## src/rtl/gp_writeback_arbiter_pkg.sv

```systemverilog
// Shared types and constants for the GPR writeback arbiter and its scoreboard.
// The optional forwarding path is enabled with GP_WB_FORWARD_EN.
package gp_writeback_arbiter_pkg;

    localparam int REG_IDX_W = 5;
    localparam int XLEN      = 32;
    localparam int NUM_REGS  = 32;

    localparam logic [NUM_REGS-1:0] REG_BIT0 = 32'd1;

    typedef logic [REG_IDX_W-1:0] reg_idx_t;
    typedef logic [XLEN-1:0]      xlen_t;

    typedef enum logic [1:0] {
        GNT_NONE = 2'd0,
        GNT_ALU  = 2'd1,
        GNT_LD   = 2'd2
    } gnt_e;

endpackage

```

## src/rtl/gp_writeback_arbiter_if.sv

```systemverilog
// Writeback bus: two producer handshakes and the register-file write port.
// Producers and the register file form the master side; the arbiter is the slave.
interface gp_writeback_arbiter_if;
    import gp_writeback_arbiter_pkg::*;

    logic     alu_valid;
    logic     alu_ready;
    reg_idx_t alu_idx;
    xlen_t    alu_data;
    logic     ld_valid;
    logic     ld_ready;
    reg_idx_t ld_idx;
    xlen_t    ld_data;
    logic     wr_en;
    reg_idx_t wr_idx;
    xlen_t    wr_data;

    modport master (
        output alu_valid, alu_idx, alu_data, ld_valid, ld_idx, ld_data,
        input  alu_ready, ld_ready, wr_en, wr_idx, wr_data
    );

    modport slave (
        input  alu_valid, alu_idx, alu_data, ld_valid, ld_idx, ld_data,
        output alu_ready, ld_ready, wr_en, wr_idx, wr_data
    );

endinterface

```

## src/rtl/gp_writeback_arbiter_scoreboard.sv

```systemverilog
// gp_scoreboard: 32-entry busy vector for outstanding register writes.
// x0 can never be marked busy; an allocation beats a same-edge retirement.
module gp_scoreboard
    import gp_writeback_arbiter_pkg::*;
(
    input  logic     clk,
    input  logic     rst,
    input  logic     set_en_i,
    input  reg_idx_t set_idx_i,
    input  logic     clr_en_i,
    input  reg_idx_t clr_idx_i,
    input  reg_idx_t chk_idx_1_i,
    input  reg_idx_t chk_idx_2_i,
    output logic     busy_1_o,
    output logic     busy_2_o
);

    logic [NUM_REGS-1:0] busy_q;
    logic [NUM_REGS-1:0] busy_d;
    logic [NUM_REGS-1:0] set_mask_s;
    logic [NUM_REGS-1:0] clr_mask_s;

    // Clear mask applied before set mask so alloc wins on a collision.
    always_comb begin
        set_mask_s = (set_en_i && (set_idx_i != 5'd0)) ? (REG_BIT0 << set_idx_i) : 32'd0;
        clr_mask_s = clr_en_i ? (REG_BIT0 << clr_idx_i) : 32'd0;
        busy_d     = ((busy_q & ~clr_mask_s) | set_mask_s) & ~REG_BIT0;
    end

    // Busy vector state.
    always_ff @(posedge clk or posedge rst) begin
        if (rst) begin
            busy_q <= 32'd0;
        end else begin
            busy_q <= busy_d;
        end
    end

    assign busy_1_o = busy_q[chk_idx_1_i];
    assign busy_2_o = busy_q[chk_idx_2_i];

endmodule

```

## src/rtl/gp_writeback_arbiter.sv

```systemverilog
// Arbitrates the single GPR write port between ALU and load writeback, with
// starvation protection for loads. Define GP_WB_FORWARD_EN for the bypass outputs.
module gp_writeback_arbiter
    import gp_writeback_arbiter_pkg::*;
#(
    parameter int STARVE_LIMIT = 4,
    parameter int CNT_W        = 4
) (
    input  logic                         clk,
    input  logic                         rst,
    gp_writeback_arbiter_if.slave        wb,
    input  logic                         alloc_en,
    input  reg_idx_t                     alloc_idx,
    input  reg_idx_t                     chk_idx_1,
    input  reg_idx_t                     chk_idx_2,
    output logic                         busy_1,
    output logic                         busy_2
`ifdef GP_WB_FORWARD_EN
    ,
    output xlen_t                        fwd_data_1,
    output xlen_t                        fwd_data_2
`endif
);

    localparam logic [CNT_W-1:0] LIMIT   = CNT_W'(STARVE_LIMIT);
    localparam logic [CNT_W-1:0] CNT_ONE = {{(CNT_W-1){1'b0}}, 1'b1};

    logic [CNT_W-1:0] cnt_q;
    logic [CNT_W-1:0] cnt_d;
    gnt_e             gnt_s;
    reg_idx_t         win_idx_s;
    xlen_t            win_data_s;
    logic             wr_en_q;
    logic             wr_en_d;
    reg_idx_t         wr_idx_q;
    reg_idx_t         wr_idx_d;
    xlen_t            wr_data_q;
    xlen_t            wr_data_d;
    logic             sb_busy_1_s;
    logic             sb_busy_2_s;

    // Grant selection: load wins when it is alone or has hit the starvation limit.
    always_comb begin
        gnt_s = GNT_NONE;
        if (wb.ld_valid && (!wb.alu_valid || (cnt_q == LIMIT))) begin
            gnt_s = GNT_LD;
        end else if (wb.alu_valid) begin
            gnt_s = GNT_ALU;
        end else begin
            gnt_s = GNT_NONE;
        end
    end

    assign wb.alu_ready = (gnt_s == GNT_ALU);
    assign wb.ld_ready  = (gnt_s == GNT_LD);

    // Next-state for the starvation counter, output register and winner mux.
    always_comb begin
        cnt_d = cnt_q;
        if (!wb.ld_valid || (gnt_s == GNT_LD)) begin
            cnt_d = {CNT_W{1'b0}};
        end else if (cnt_q < LIMIT) begin
            cnt_d = cnt_q + CNT_ONE;
        end else begin
            cnt_d = cnt_q;
        end

        case (gnt_s)
            GNT_ALU: begin
                win_idx_s  = wb.alu_idx;
                win_data_s = wb.alu_data;
            end
            GNT_LD: begin
                win_idx_s  = wb.ld_idx;
                win_data_s = wb.ld_data;
            end
            default: begin
                win_idx_s  = wr_idx_q;
                win_data_s = wr_data_q;
            end
        endcase

        // A granted write to x0 retires the handshake without touching the file.
        wr_en_d   = (gnt_s != GNT_NONE) && (win_idx_s != 5'd0);
        wr_idx_d  = win_idx_s;
        wr_data_d = win_data_s;
    end

    // Counter and write-port registers.
    always_ff @(posedge clk or posedge rst) begin
        if (rst) begin
            cnt_q     <= {CNT_W{1'b0}};
            wr_en_q   <= 1'b0;
            wr_idx_q  <= 5'd0;
            wr_data_q <= 32'd0;
        end else begin
            cnt_q     <= cnt_d;
            wr_en_q   <= wr_en_d;
            wr_idx_q  <= wr_idx_d;
            wr_data_q <= wr_data_d;
        end
    end

    assign wb.wr_en   = wr_en_q;
    assign wb.wr_idx  = wr_idx_q;
    assign wb.wr_data = wr_data_q;

    gp_scoreboard u_scoreboard (
        .clk         (clk),
        .rst         (rst),
        .set_en_i    (alloc_en),
        .set_idx_i   (alloc_idx),
        .clr_en_i    (wr_en_q),
        .clr_idx_i   (wr_idx_q),
        .chk_idx_1_i (chk_idx_1),
        .chk_idx_2_i (chk_idx_2),
        .busy_1_o    (sb_busy_1_s),
        .busy_2_o    (sb_busy_2_s)
    );

`ifdef GP_WB_FORWARD_EN
    // The write being committed this cycle is bypassed, so its source is not busy.
    assign busy_1     = sb_busy_1_s && !(wr_en_q && (wr_idx_q == chk_idx_1));
    assign busy_2     = sb_busy_2_s && !(wr_en_q && (wr_idx_q == chk_idx_2));
    assign fwd_data_1 = wr_data_q;
    assign fwd_data_2 = wr_data_q;
`else
    assign busy_1 = sb_busy_1_s;
    assign busy_2 = sb_busy_2_s;
`endif

endmodule

```

## src/flat_wrapper.sv

```systemverilog
// flat-port wrapper written by rule: the top's interface ports become plain ports
module gp_writeback_arbiter_flat import gp_writeback_arbiter_pkg::*;
#(
    parameter int STARVE_LIMIT = 4,
    parameter int CNT_W        = 4
)
  (clk, rst, alloc_en, alloc_idx, chk_idx_1, chk_idx_2, busy_1, busy_2, wb_alu_valid, wb_alu_idx, wb_alu_data, wb_ld_valid, wb_ld_idx, wb_ld_data, wb_alu_ready, wb_ld_ready, wb_wr_en, wb_wr_idx, wb_wr_data);
  gp_writeback_arbiter_if wb_i ();
  input  logic clk;
  input  logic rst;
  input  logic alloc_en;
  input  reg_idx_t alloc_idx;
  input  reg_idx_t chk_idx_1;
  input  reg_idx_t chk_idx_2;
  output logic busy_1;
  output logic busy_2;
  input wire logic [$bits(wb_i.alu_valid)-1:0] wb_alu_valid;
  input wire logic [$bits(wb_i.alu_idx)-1:0] wb_alu_idx;
  input wire logic [$bits(wb_i.alu_data)-1:0] wb_alu_data;
  input wire logic [$bits(wb_i.ld_valid)-1:0] wb_ld_valid;
  input wire logic [$bits(wb_i.ld_idx)-1:0] wb_ld_idx;
  input wire logic [$bits(wb_i.ld_data)-1:0] wb_ld_data;
  output wire logic [$bits(wb_i.alu_ready)-1:0] wb_alu_ready;
  output wire logic [$bits(wb_i.ld_ready)-1:0] wb_ld_ready;
  output wire logic [$bits(wb_i.wr_en)-1:0] wb_wr_en;
  output wire logic [$bits(wb_i.wr_idx)-1:0] wb_wr_idx;
  output wire logic [$bits(wb_i.wr_data)-1:0] wb_wr_data;
  assign wb_i.alu_valid = wb_alu_valid;
  assign wb_i.alu_idx = wb_alu_idx;
  assign wb_i.alu_data = wb_alu_data;
  assign wb_i.ld_valid = wb_ld_valid;
  assign wb_i.ld_idx = wb_ld_idx;
  assign wb_i.ld_data = wb_ld_data;
  assign wb_alu_ready = wb_i.alu_ready;
  assign wb_ld_ready = wb_i.ld_ready;
  assign wb_wr_en = wb_i.wr_en;
  assign wb_wr_idx = wb_i.wr_idx;
  assign wb_wr_data = wb_i.wr_data;
  gp_writeback_arbiter #(.STARVE_LIMIT(STARVE_LIMIT), .CNT_W(CNT_W)) u_core (.clk(clk), .rst(rst), .wb(wb_i), .alloc_en(alloc_en), .alloc_idx(alloc_idx), .chk_idx_1(chk_idx_1), .chk_idx_2(chk_idx_2), .busy_1(busy_1), .busy_2(busy_2));
endmodule
```

## config.mk

```make
export PLATFORM = ihp-sg13g2
export DESIGN_NAME = gp_writeback_arbiter_flat
export DESIGN_NICKNAME = d
export VERILOG_FILES = /design/src/rtl/gp_writeback_arbiter_pkg.sv /design/src/rtl/gp_writeback_arbiter_if.sv /design/src/rtl/gp_writeback_arbiter_scoreboard.sv /design/src/rtl/gp_writeback_arbiter.sv /design/src/flat_wrapper.sv
export SDC_FILE = /design/constraint.sdc
export NUM_CORES = 1
export LEC_CHECK = 0
export CAP_MARGIN = 25
export CORE_MARGIN = 30
export CORE_UTILIZATION = 30
export DETAILED_ROUTE_END_ITERATION = 7
export DONT_BUFFER_PORTS = 1
export GPL_TIMING_DRIVEN = 0
export HOLD_SLACK_MARGIN = 0.15
export PLACE_DENSITY = 0.41
export SLEW_MARGIN = 5
export SYNTH_ARGS = -nofsm -noshare
export SYNTH_HDL_FRONTEND = slang
export SYNTH_HIERARCHICAL = 1
export SYNTH_SLANG_ARGS = --single-unit
```

## constraint.sdc

```tcl
create_clock -name clk -period 1.2 [get_ports clk]
set_input_delay 0.06 -clock clk [delete_from_list [all_inputs] [get_ports clk]]
set_output_delay 0.06 -clock clk [all_outputs]
set_load 0.005 [all_outputs]
```

# --- After elaboration in Yosys (flattened, before gate mapping) ---
# Index checks and enable logic that the tools add are counted.
totals:
  register_bits: 73
  in_bits: 94
  out_inout_bits: 42
  elab_cells: 41
op_classes:
  n_addsub: 1
  magnitude_cmp: 3
  n_eq_ne: 3
  shift: 2
  mux: 12
  bitwise: 3
  reduce_logical: 12
ops:
  columns: ["op", "count"]
  rows:
  - ["32-bit two-way mux", 2]
  - ["32-bit case mux with 2 select lines", 1]
  - ["1-bit by 5-bit << shifter with 32-bit output (first input constant)", 2]
  - ["32-bit AND", 1]
  - ["32-bit NOT", 1]
  - ["32-bit bitwise OR", 1]
  - ["5-bit by 6-bit < comparator with 1-bit output (second input constant)", 2]
  - ["1-bit binary-select mux with 5-bit select", 2]
  - ["5-bit case mux with 2 select lines", 1]
  - ["5-bit nonzero test", 2]
  - ["4-bit two-way mux", 2]
  - ["2-bit nonzero test", 3]
  - ["4-bit by 1-bit adder with 4-bit output (second input constant)", 1]
  - ["4-bit by 3-bit == test with 1-bit output (second input constant)", 1]
  - ["4-bit by 3-bit < comparator with 1-bit output (second input constant)", 1]
  - ["1-bit logical AND", 3]
  - ["1-bit two-way mux", 3]
  - ["2-bit by 1-bit == test with 1-bit output (second input constant)", 1]
  - ["2-bit == test (second input constant)", 1]
  - ["1-bit zero test", 2]
  - ["1-bit logical OR", 2]
  - ["2-bit two-way mux", 1]

# --- Longest topological paths before layout ---
# Gate-level depths: netlist (run 1).
depth:
  ltp_word: 8
  ltp_mapped: 7
  depth_no_buf: 5

# --- By module ---
# The synthesis (run 1) kept the hierarchy.
modules_own_cells:
  columns: ["module", "n_inst", "cells_per_inst", "area_per_inst_um2", "seq_area_each_um2"]
  rows:
  - ["gp_scoreboard", 1, 208, 3547.2, 1518.7]
  - ["gp_writeback_arbiter", 1, 202, 3497.0, 2057.5]

# --- Worst setup path before layout (run 1) ---
# No wires, ideal clock.
synth_path:
  path_type: "reg2reg"
  start: "register u_core.cnt_q[2]"
  end: "register u_core.wr_en_q, in the netlist u_core/wb.wr_en"
  setup_time_ns: 0.126
  arrival_ns: 0.825
  required_ns: 1.074
  path_slack_ns: 0.248
  path_stages_with_launch: 6
  path_buffers: 0
  synth_period_minus_slack_ns: 0.952
  path_cell_list: "dfrbpq_1 nor2b_2 nand3_1 a221oi_1 nor4_1 a21oi_1"
synth_between:
  elab_chain_cells: 8
  elab_cells_between_ends: 10
  cone_classes: "eq/ne: 3; mux: 2; reduce/logical: 5"
synth_rtl:
  columns: ["item", "line", "rtl"]
  rows:
  - ["from (decl)", "gp_writeback_arbiter.sv:28", "logic [CNT_W-1:0] cnt_q;"]
  - ["from (signal assigned)", "gp_writeback_arbiter.sv:92", "cnt_q <= {CNT_W{1'b0}};"]
  - ["from (signal assigned)", "gp_writeback_arbiter.sv:97", "cnt_q <= cnt_d;"]
  - ["4-bit by 3-bit == test with 1-bit output *", "gp_writeback_arbiter.sv:45", "if (wb.ld_valid && (!wb.alu_valid || (cnt_q == LIMIT))) begin"]
  - ["1-bit logical OR *", "gp_writeback_arbiter.sv:45", null]
  - ["1-bit logical AND *", "gp_writeback_arbiter.sv:45", null]
  - ["2-bit two-way mux *", "gp_writeback_arbiter.sv:45", null]
  - ["2-bit == test / 2-bit by 1-bit == test with 1-bit output (equally long branches)", "gp_writeback_arbiter.sv:68", "case (gnt_s)"]
  - ["5-bit case mux with 2 select lines *", "gp_writeback_arbiter.sv:68", null]
  - ["named net u_core.win_idx_s[2]", "gp_writeback_arbiter.sv:31", "reg_idx_t win_idx_s;"]
  - ["5-bit nonzero test *", "gp_writeback_arbiter.sv:84", "wr_en_d = (gnt_s != GNT_NONE) && (win_idx_s != 5'd0);"]
  - ["1-bit logical AND *", "gp_writeback_arbiter.sv:84", null]
  - ["named net u_core.wr_en_d", "gp_writeback_arbiter.sv:34", "logic wr_en_d;"]
  - ["to (signal assigned)", "gp_writeback_arbiter.sv:98", "wr_en_q <= wr_en_d;"]
  - ["to (decl)", "gp_writeback_arbiter.sv:33", "logic wr_en_q;"]
# The timed path passes the listed nets; every way through them passes the cells marked *.
# A chain may end at the register's enable or synchronous reset.

# --- Worst setup path in the final report (run 1) ---
layout_path:
  start: "input port alloc_idx[3]"
  end: "register u_core.u_scoreboard.busy_q[22]"
layout_between:
  elab_chain_cells: 4
  elab_cells_between_ends: 5
  cone_classes: "shift: 1; mux: 1; bitwise: 1; reduce/logical: 2"
layout_rtl:
  columns: ["item", "line", "rtl"]
  rows:
  - ["from (decl)", "flat_wrapper.sv:12", "input reg_idx_t alloc_idx;"]
  - ["5-bit nonzero test", "gp_writeback_arbiter_scoreboard.sv:25", "set_mask_s = (set_en_i && (set_idx_i != 5'd0)) ? (REG_BIT0 << set_idx_i) : 32'd0;"]
  - ["1-bit logical AND", "gp_writeback_arbiter_scoreboard.sv:25", null]
  - ["32-bit two-way mux *", "gp_writeback_arbiter_scoreboard.sv:25", null]
  - ["32-bit bitwise OR *", "gp_writeback_arbiter_scoreboard.sv:27", "busy_d = ((busy_q & ~clr_mask_s) | set_mask_s) & ~REG_BIT0;"]
  - ["named net u_core.u_scoreboard.busy_d[22]", "gp_writeback_arbiter_scoreboard.sv:19", "logic [NUM_REGS-1:0] busy_d;"]
  - ["to (signal assigned)", "gp_writeback_arbiter_scoreboard.sv:35", "busy_q <= busy_d;"]
  - ["to (decl)", "gp_writeback_arbiter_scoreboard.sv:18", "logic [NUM_REGS-1:0] busy_q;"]
# Marks and branches as above.

==> results of run 1 <==
==> cells by family after synthesis <==
kind of cell	share of synthesized area (%)
xor+xnor	0.412
mux	9.17
buf+inv	6.88
simple gates	13.3
compound gates	19.4
flops	50.8
==> repair_timing <==
item	CTS	global route
pin swaps	2	12
gates resized for setup	9	16
hold endpoints to repair	72	0
endpoints found under the setup margin	26	28
setup buffers	4	10
hold buffers	94	0
==> registers in the layout, indices dropped and copies added, names as in the netlist <==
register and cells:
u_core/wb.wr_idx 5, u_core/cnt_q 4, u_core/u_scoreboard/busy_q 31, u_core/wb.wr_data 32
u_core/wb.wr_en 1
==> worst max-delay path: stages <==
cell and delay [ns]:
dlygate4sd3_1 0.41, nor2b_1 0.19, nand3_1 0.12, dlygate4sd3_1 0.45, o21ai_1 0.10
==> power breakdown <==
| part | total [mW] | switching, mW | internal (mW) |
|---|---|---|---|
| Clock | 2.84 | 0.830 | 2.01 |
| Sequential | 4.22 | 0.313 | 3.90 |
| Combinational | 1.08 | 0.476 | 0.603 |
| Total | 8.13 | 1.62 | 6.51 |
==> final timing paths <==
kind,depth (start not counted),from,end,slack (ns)
worst max-delay path,5,alloc_idx[3],u_core/u_scoreboard/busy_q[22],0.02
worst min-delay path,4,wb_ld_valid,u_core/cnt_q[2],0.17
worst max register to register,8,u_core/cnt_q[2],u_core/wb.wr_data[15],0.03
worst min register to register,2,u_core/u_scoreboard/busy_q[12],u_core/u_scoreboard/busy_q[12],0.31
max in group asynchronous,5,rst,u_core/wb.wr_data[24],0.42
min in group asynchronous,3,rst,u_core/wb.wr_data[21],0.22
==> metal layers <==
| metal | share of wire [%] | wire length, µm | GRT usage (%) | vias up |
|---|---|---|---|---|
| Metal5 | 0 | 0 | 0 | - |
| Metal3 | 46 | 10100 | 10.2 | 151 |
| Metal4 | 4.4 | 962 | 0.482 | 0 |
| Metal2 | 50 | 10800 | 15.3 | 1829 |
| Metal1 | - | - | - | 1848 |
==> layout by cell type (no fill, tap or decap), drive strengths merged <==
cell type	instances
o21ai	100
dlygate4sd3	94
buf	75
dfrbpq	73
inv	48
a22oi	32
nor2	31
mux2	23
nor2b	17
nand2	14
nand2b	13
nor4	9
nand3	7
a221oi	6
mux4	6
nor3	4
nand4	3
or2	3
a21oi	3
and2	3
or4	2
xnor2	1
xor2	1
and3	1
==> layout make-up <==
type,instances,share of cell area (%)
Buffer,17,2.87
Sequential cell,73,36.5
Clock buffer,17,7.65
Multi-Input combinational cell,279,30.9
Timing Repair Buffer,135,19.3
Inverter,41,2.30
Clock inverter,7,0.389
==> stage by stage <==
| stage | hold slack [ns] | utilization, % | power, mW | area (µm²) | std cells |
|---|---|---|---|---|---|
| 2_1_floorplan | 0.171 | - | 4.76 | 7050 | 410 |
| 3_3_place_gp | 0.176 | 30.5 | 5.06 | 7050 | 410 |
| 3_5_place_dp | 0.177 | 31.3 | 5.08 | 7230 | 435 |
| 4_1_cts | 0.166 | 41.7 | 8.16 | 9630 | 557 |
| 5_1_grt | 0.174 | 42.4 | 8.45 | 9790 | 569 |
| 6_report | 0.167 | 42.4 | 8.13 | 9790 | 569 |
==> impl_metrics.env, run 1 <==
export IMPL_fin_skew_ns=0.00349
export IMPL_clk_latency_ns=0.30
export IMPL_fp_dieW_um=213
export IMPL_first_global_vias=3748
export IMPL_num_nets_final=658
export IMPL_cts_tree="built"
export IMPL_tightest_slew_ns=0.353
export IMPL_routed_via_density=6.73
export IMPL_insertedDiodeCount=0
export IMPL_postRouteAntennaNets=0
export IMPL_clk_pin_slew_worst_paths_ns=0.03
export IMPL_die_area_um2=45500
export IMPL_arrival_ns=1.33
export IMPL_syn_to_final_growth_pct=39.0
export IMPL_initial_core_util_pct=30.5
export IMPL_drcViolationCount=0
export IMPL_fmax_ghz=0.851
export IMPL_end_kind="flip-flop"
export IMPL_p_leak_nw=925
export IMPL_clkSinkCount=73
export IMPL_drt_initial_drc_count=210
export IMPL_slew_headroom_pct=85.9
export IMPL_violations="fanout limit"
export IMPL_yosysMostFrequentCell="o21ai_1"
export IMPL_grt_ovfl_total=0
export IMPL_drive_gt1_share_pct=8.79
export IMPL_required_ns=1.36
export IMPL_avgSynthCellArea_um2=17.2
export IMPL_track_usage_pct=6.33
export IMPL_routabilityCongestion=0.613
export IMPL_finalWorstSetupSlack_ns=0.0243
export IMPL_fp_row_count=40
export IMPL_register_area_um2=3580
export IMPL_netlist_area_um2=7050
export IMPL_synth_area_leaders="dfrbpq_1 51%, o21ai_1 13%, mux2_1 5.9%, a22oi_1 4.9%, mux4_1 3.2%"
export IMPL_nWellTaps=0
export IMPL_ys_flop_type="dfrbpq_1"
export IMPL_finalHoldViolCount=0
export IMPL_placeableCoreArea_um2=23100
export IMPL_ys_top_cells_by_count="100 x o21ai_1, 73 x dfrbpq_1, 41 x inv_1, 32 x a22oi_1, 29 x nor2_1"
export IMPL_status="finished, violations left"
export IMPL_setup_viol=0
export IMPL_pre_cts_ws_ns=-0.153
export IMPL_fin_crit_sh_pct=98.0
export IMPL_tns_ns=0
export IMPL_p_per_area_nw_per_um2=831
export IMPL_synth_seq_area_share_pct=50.8
export IMPL_worstPathMaxFanout=4
export IMPL_place_hpwl_um=16200
export IMPL_htreeDepth=4
export IMPL_vias=3828
export IMPL_yosys_warnings=5
export IMPL_multi_input_area_um2=3030
export IMPL_finalWirelength_um=21900
export IMPL_clockRootBuffer="buf_8"
export IMPL_clockBufferDepth=2
export IMPL_ys_types=29
export IMPL_fin_crit_ns=1.18
export IMPL_die_h_um=213
export IMPL_drv_fanout=1
export IMPL_drv_slew=0
export IMPL_synth_top_area_cell="dfrbpq_1"
export IMPL_cts_made_buffers=17
export IMPL_port_buffers=0
export IMPL_startpoint_type="primary input"
export IMPL_min_path_type="primary input to flip-flop"
export IMPL_nFillCells=1331
export IMPL_io_pin_count=136
export IMPL_syn_nets=504
export IMPL_synth_top_area_share_pct=50.8
export IMPL_wl_per_cell_um=38.4
export IMPL_ys_ff_latch=73
export IMPL_timing_worst_setup_path_type="primary input to flip-flop"
export IMPL_grt_pass1_wl_um=30800
export IMPL_netlist_instances=410
export IMPL_vdd_drop_max_v=0.00913
export IMPL_first_pass_iters=4
export IMPL_grt_start_max_net_pins=17
export IMPL_antenna_found_initial=1
export IMPL_cap_violations=0
Note: power is estimated with default switching activity, not from simulation.
==> inputs of run 2 (changes only) <==
--- a/config.mk
+++ b/config.mk
@@ -6,13 +6,15 @@
 export NUM_CORES = 1
 export LEC_CHECK = 0
 export CAP_MARGIN = 25
+export CELL_PAD_IN_SITES_DETAIL_PLACEMENT = 1
+export CELL_PAD_IN_SITES_GLOBAL_PLACEMENT = 1
 export CORE_MARGIN = 30
 export CORE_UTILIZATION = 30
 export DETAILED_ROUTE_END_ITERATION = 7
 export DONT_BUFFER_PORTS = 1
 export GPL_TIMING_DRIVEN = 0
 export HOLD_SLACK_MARGIN = 0.15
-export PLACE_DENSITY = 0.41
+export PLACE_DENSITY = 0.5
 export SLEW_MARGIN = 5
 export SYNTH_ARGS = -nofsm -noshare
 export SYNTH_HDL_FRONTEND = slang
==> run 2 against run 1 <==
The flow still finishes with violations (fanout limit); combinational power about the same; clock power about the same; power increased by 0.38%; sequential share of layout area increased by 0.094 points; first-iteration DRC count decreased by 18%; setup slack improved by 0.0065 ns; die area unchanged; critical endpoint is now u_core/wb.wr_data[13]; largest power group unchanged.
==> impl_metrics.env, run 2 (same netlist as run 1, synthesis figures left out) <==
export IMPL_arrival_ns=1.32
export IMPL_drt_metal2_wl_um=12300
export IMPL_clk_pin_slew_worst_paths_ns=0.03
export IMPL_setup_viol=0
export IMPL_fin_crit_sh_pct=97.4
export IMPL_fp_dieW_um=213
export IMPL_fp_row_count=40
export IMPL_tns_ns=0
export IMPL_initial_core_util_pct=30.5
export IMPL_drt_initial_drc_count=173
export IMPL_insertedDiodeCount=0
export IMPL_required_ns=1.35
export IMPL_min_path_type="primary input to async pin"
export IMPL_cts_tree="built"
export IMPL_postRouteAntennaNets=0
export IMPL_antenna_found_initial=0
export IMPL_pre_cts_ws_ns=-0.173
export IMPL_vias=3895
export IMPL_largest_register_ffs=32
export IMPL_cap_violations=0
export IMPL_fmax_ghz=0.855
export IMPL_p_per_area_nw_per_um2=834
export IMPL_die_area_um2=45500
export IMPL_nWellTaps=0
export IMPL_wl_metal3_um=10500
export IMPL_mostFrequentLayoutCells="100 x o21ai_1, 92 x dlygate4sd3_1, 68 x dfrbpq_1"
export IMPL_violations="fanout limit"
export IMPL_port_buffers=0
export IMPL_grt_ovfl_total=0
export IMPL_clockBufferDepth=2
export IMPL_num_nets_final=657
export IMPL_clk_latency_ns=0.30
export IMPL_grt_pass1_wl_um=33300
export IMPL_cts_made_buffers=17
export IMPL_finalHoldViolCount=0
export IMPL_first_pass_iters=4
export IMPL_first_global_vias=4057
export IMPL_wl_per_cell_um=41.1
export IMPL_htreeDepth=4
export IMPL_syn_to_final_growth_pct=38.9
export IMPL_tightest_slew_ns=0.369
export IMPL_clkSinkCount=73
export IMPL_clockRootBuffer="buf_8"
export IMPL_finalWorstSetupSlack_ns=0.0307
export IMPL_rrSetupSlack_ns=0.03
export IMPL_vdd_drop_max_v=0.00659
export IMPL_io_pin_count=136
export IMPL_track_usage_pct=6.76
export IMPL_fin_crit_ns=1.17
export IMPL_drv_fanout=1
export IMPL_final_common_cell="o21ai_1"
export IMPL_place_hpwl_um=16600
export IMPL_routabilityCongestion=0.603
export IMPL_die_h_um=213
export IMPL_drcViolationCount=0
export IMPL_placeableCoreArea_um2=23100
export IMPL_dr_wl_metal4_um=641
export IMPL_timing_worst_setup_path_type="flip-flop to flip-flop"
export IMPL_power_total_mw=8.17
export IMPL_finalWirelength_um=23400
export IMPL_worstPathMaxFanout=8
export IMPL_routed_via_density=6.86
export IMPL_drv_slew=0
export IMPL_drive_gt1_share_pct=9.15
export IMPL_startpoint_type="flip-flop"
export IMPL_fin_skew_ns=0.00924
export IMPL_grt_start_max_net_pins=17
export IMPL_rsz0062_at_grt="yes"
export IMPL_status="finished, violations left"
export IMPL_p_leak_nw=865
export IMPL_end_kind="flip-flop"
export IMPL_slew_headroom_pct=85.3
export IMPL_nFillCells=1546
[run 2: cell count changes in the layout (fill, tap and decap cells not counted), moves of 2 or more]
cell / delta
nor4_1: +2
dfrbpq_2: +4
dlygate4sd3_1: -2
dfrbpq_1: -4
nor4_2: -2
[run 2: layout make-up]
type	count	area [µm²]	share of cell area, %
buffer	17	281	2.87
inverter	41	229	2.34
timing repair buffer	134	1900	19.4
clock buffer	17	749	7.66
multi-input combinational	279	3000	30.7
clock inverter	7	38.1	0.389
sequential	73	3590	36.6
[run 2: path summary, 6_finish.rpt]
check                                          startpoint                        endpoint  depth (start not counted)
max                                       u_core/cnt_q[2]           u_core/wb.wr_data[13]                          8
min                                                   rst           u_core/wb.wr_data[25]                          2
max reg2reg                               u_core/cnt_q[2]           u_core/wb.wr_data[13]                          8
min reg2reg                u_core/u_scoreboard/busy_q[25]  u_core/u_scoreboard/busy_q[25]                          2
max in group asynchronous                             rst                 u_core/cnt_q[1]                          3
min in group clk                              wb_ld_valid             u_core/wb.wr_idx[2]                          4
[run 2: report_power, final]
| group | switching, mW | total [mW] | internal (mW) |
|---|---|---|---|
| clock network | 0.837 | 2.85 | 2.01 |
| logic | 0.490 | 1.09 | 0.603 |
| registers | 0.319 | 4.23 | 3.91 |
| total | 1.65 | 8.17 | 6.52 |
[run 2: metrics by stage]
stage / cells / hold slack (ns) / area (µm²) / util, %
final: 568 / 0.151 / 9790 / 42.4
after floorplan: 410 / 0.171 / 7050 / -
after global routing: 568 / 0.176 / 9790 / 42.4
after CTS: 558 / 0.156 / 9630 / 41.7
after detailed placement: 434 / 0.178 / 7220 / 31.3
after global placement: 410 / 0.176 / 7050 / 30.5
[run 2: critical path: stages (launching register included)]
cell and delay, ns:
dfrbpq_2 0.18, nor2b_2 0.14, a21oi_2 0.09, nor2_2 0.10, buf_2 0.13, buf_4 0.11, buf_4 0.12, a22oi_1 0.08
o21ai_1 0.07
[run 2: metal layers]
metal | share of wire, % | up-vias | global-route usage, %
Metal5 | 0 | - | 0
Metal2 | 52 | 1941 | 16.7
Metal3 | 45 | 102 | 10.8
Metal4 | 2.7 | 0 | 0.183
Metal1 | - | 1852 | -
[run 2: timing repair]
item | 4_1_cts | 5_1_grt
setup buffers | 8 | 11
hold buffers | 93 | 0
endpoints found under the hold margin | 73 | 0
gates resized for setup | 12 | 19
setup endpoints to repair | 26 | 27
pin swaps | 8 | 8
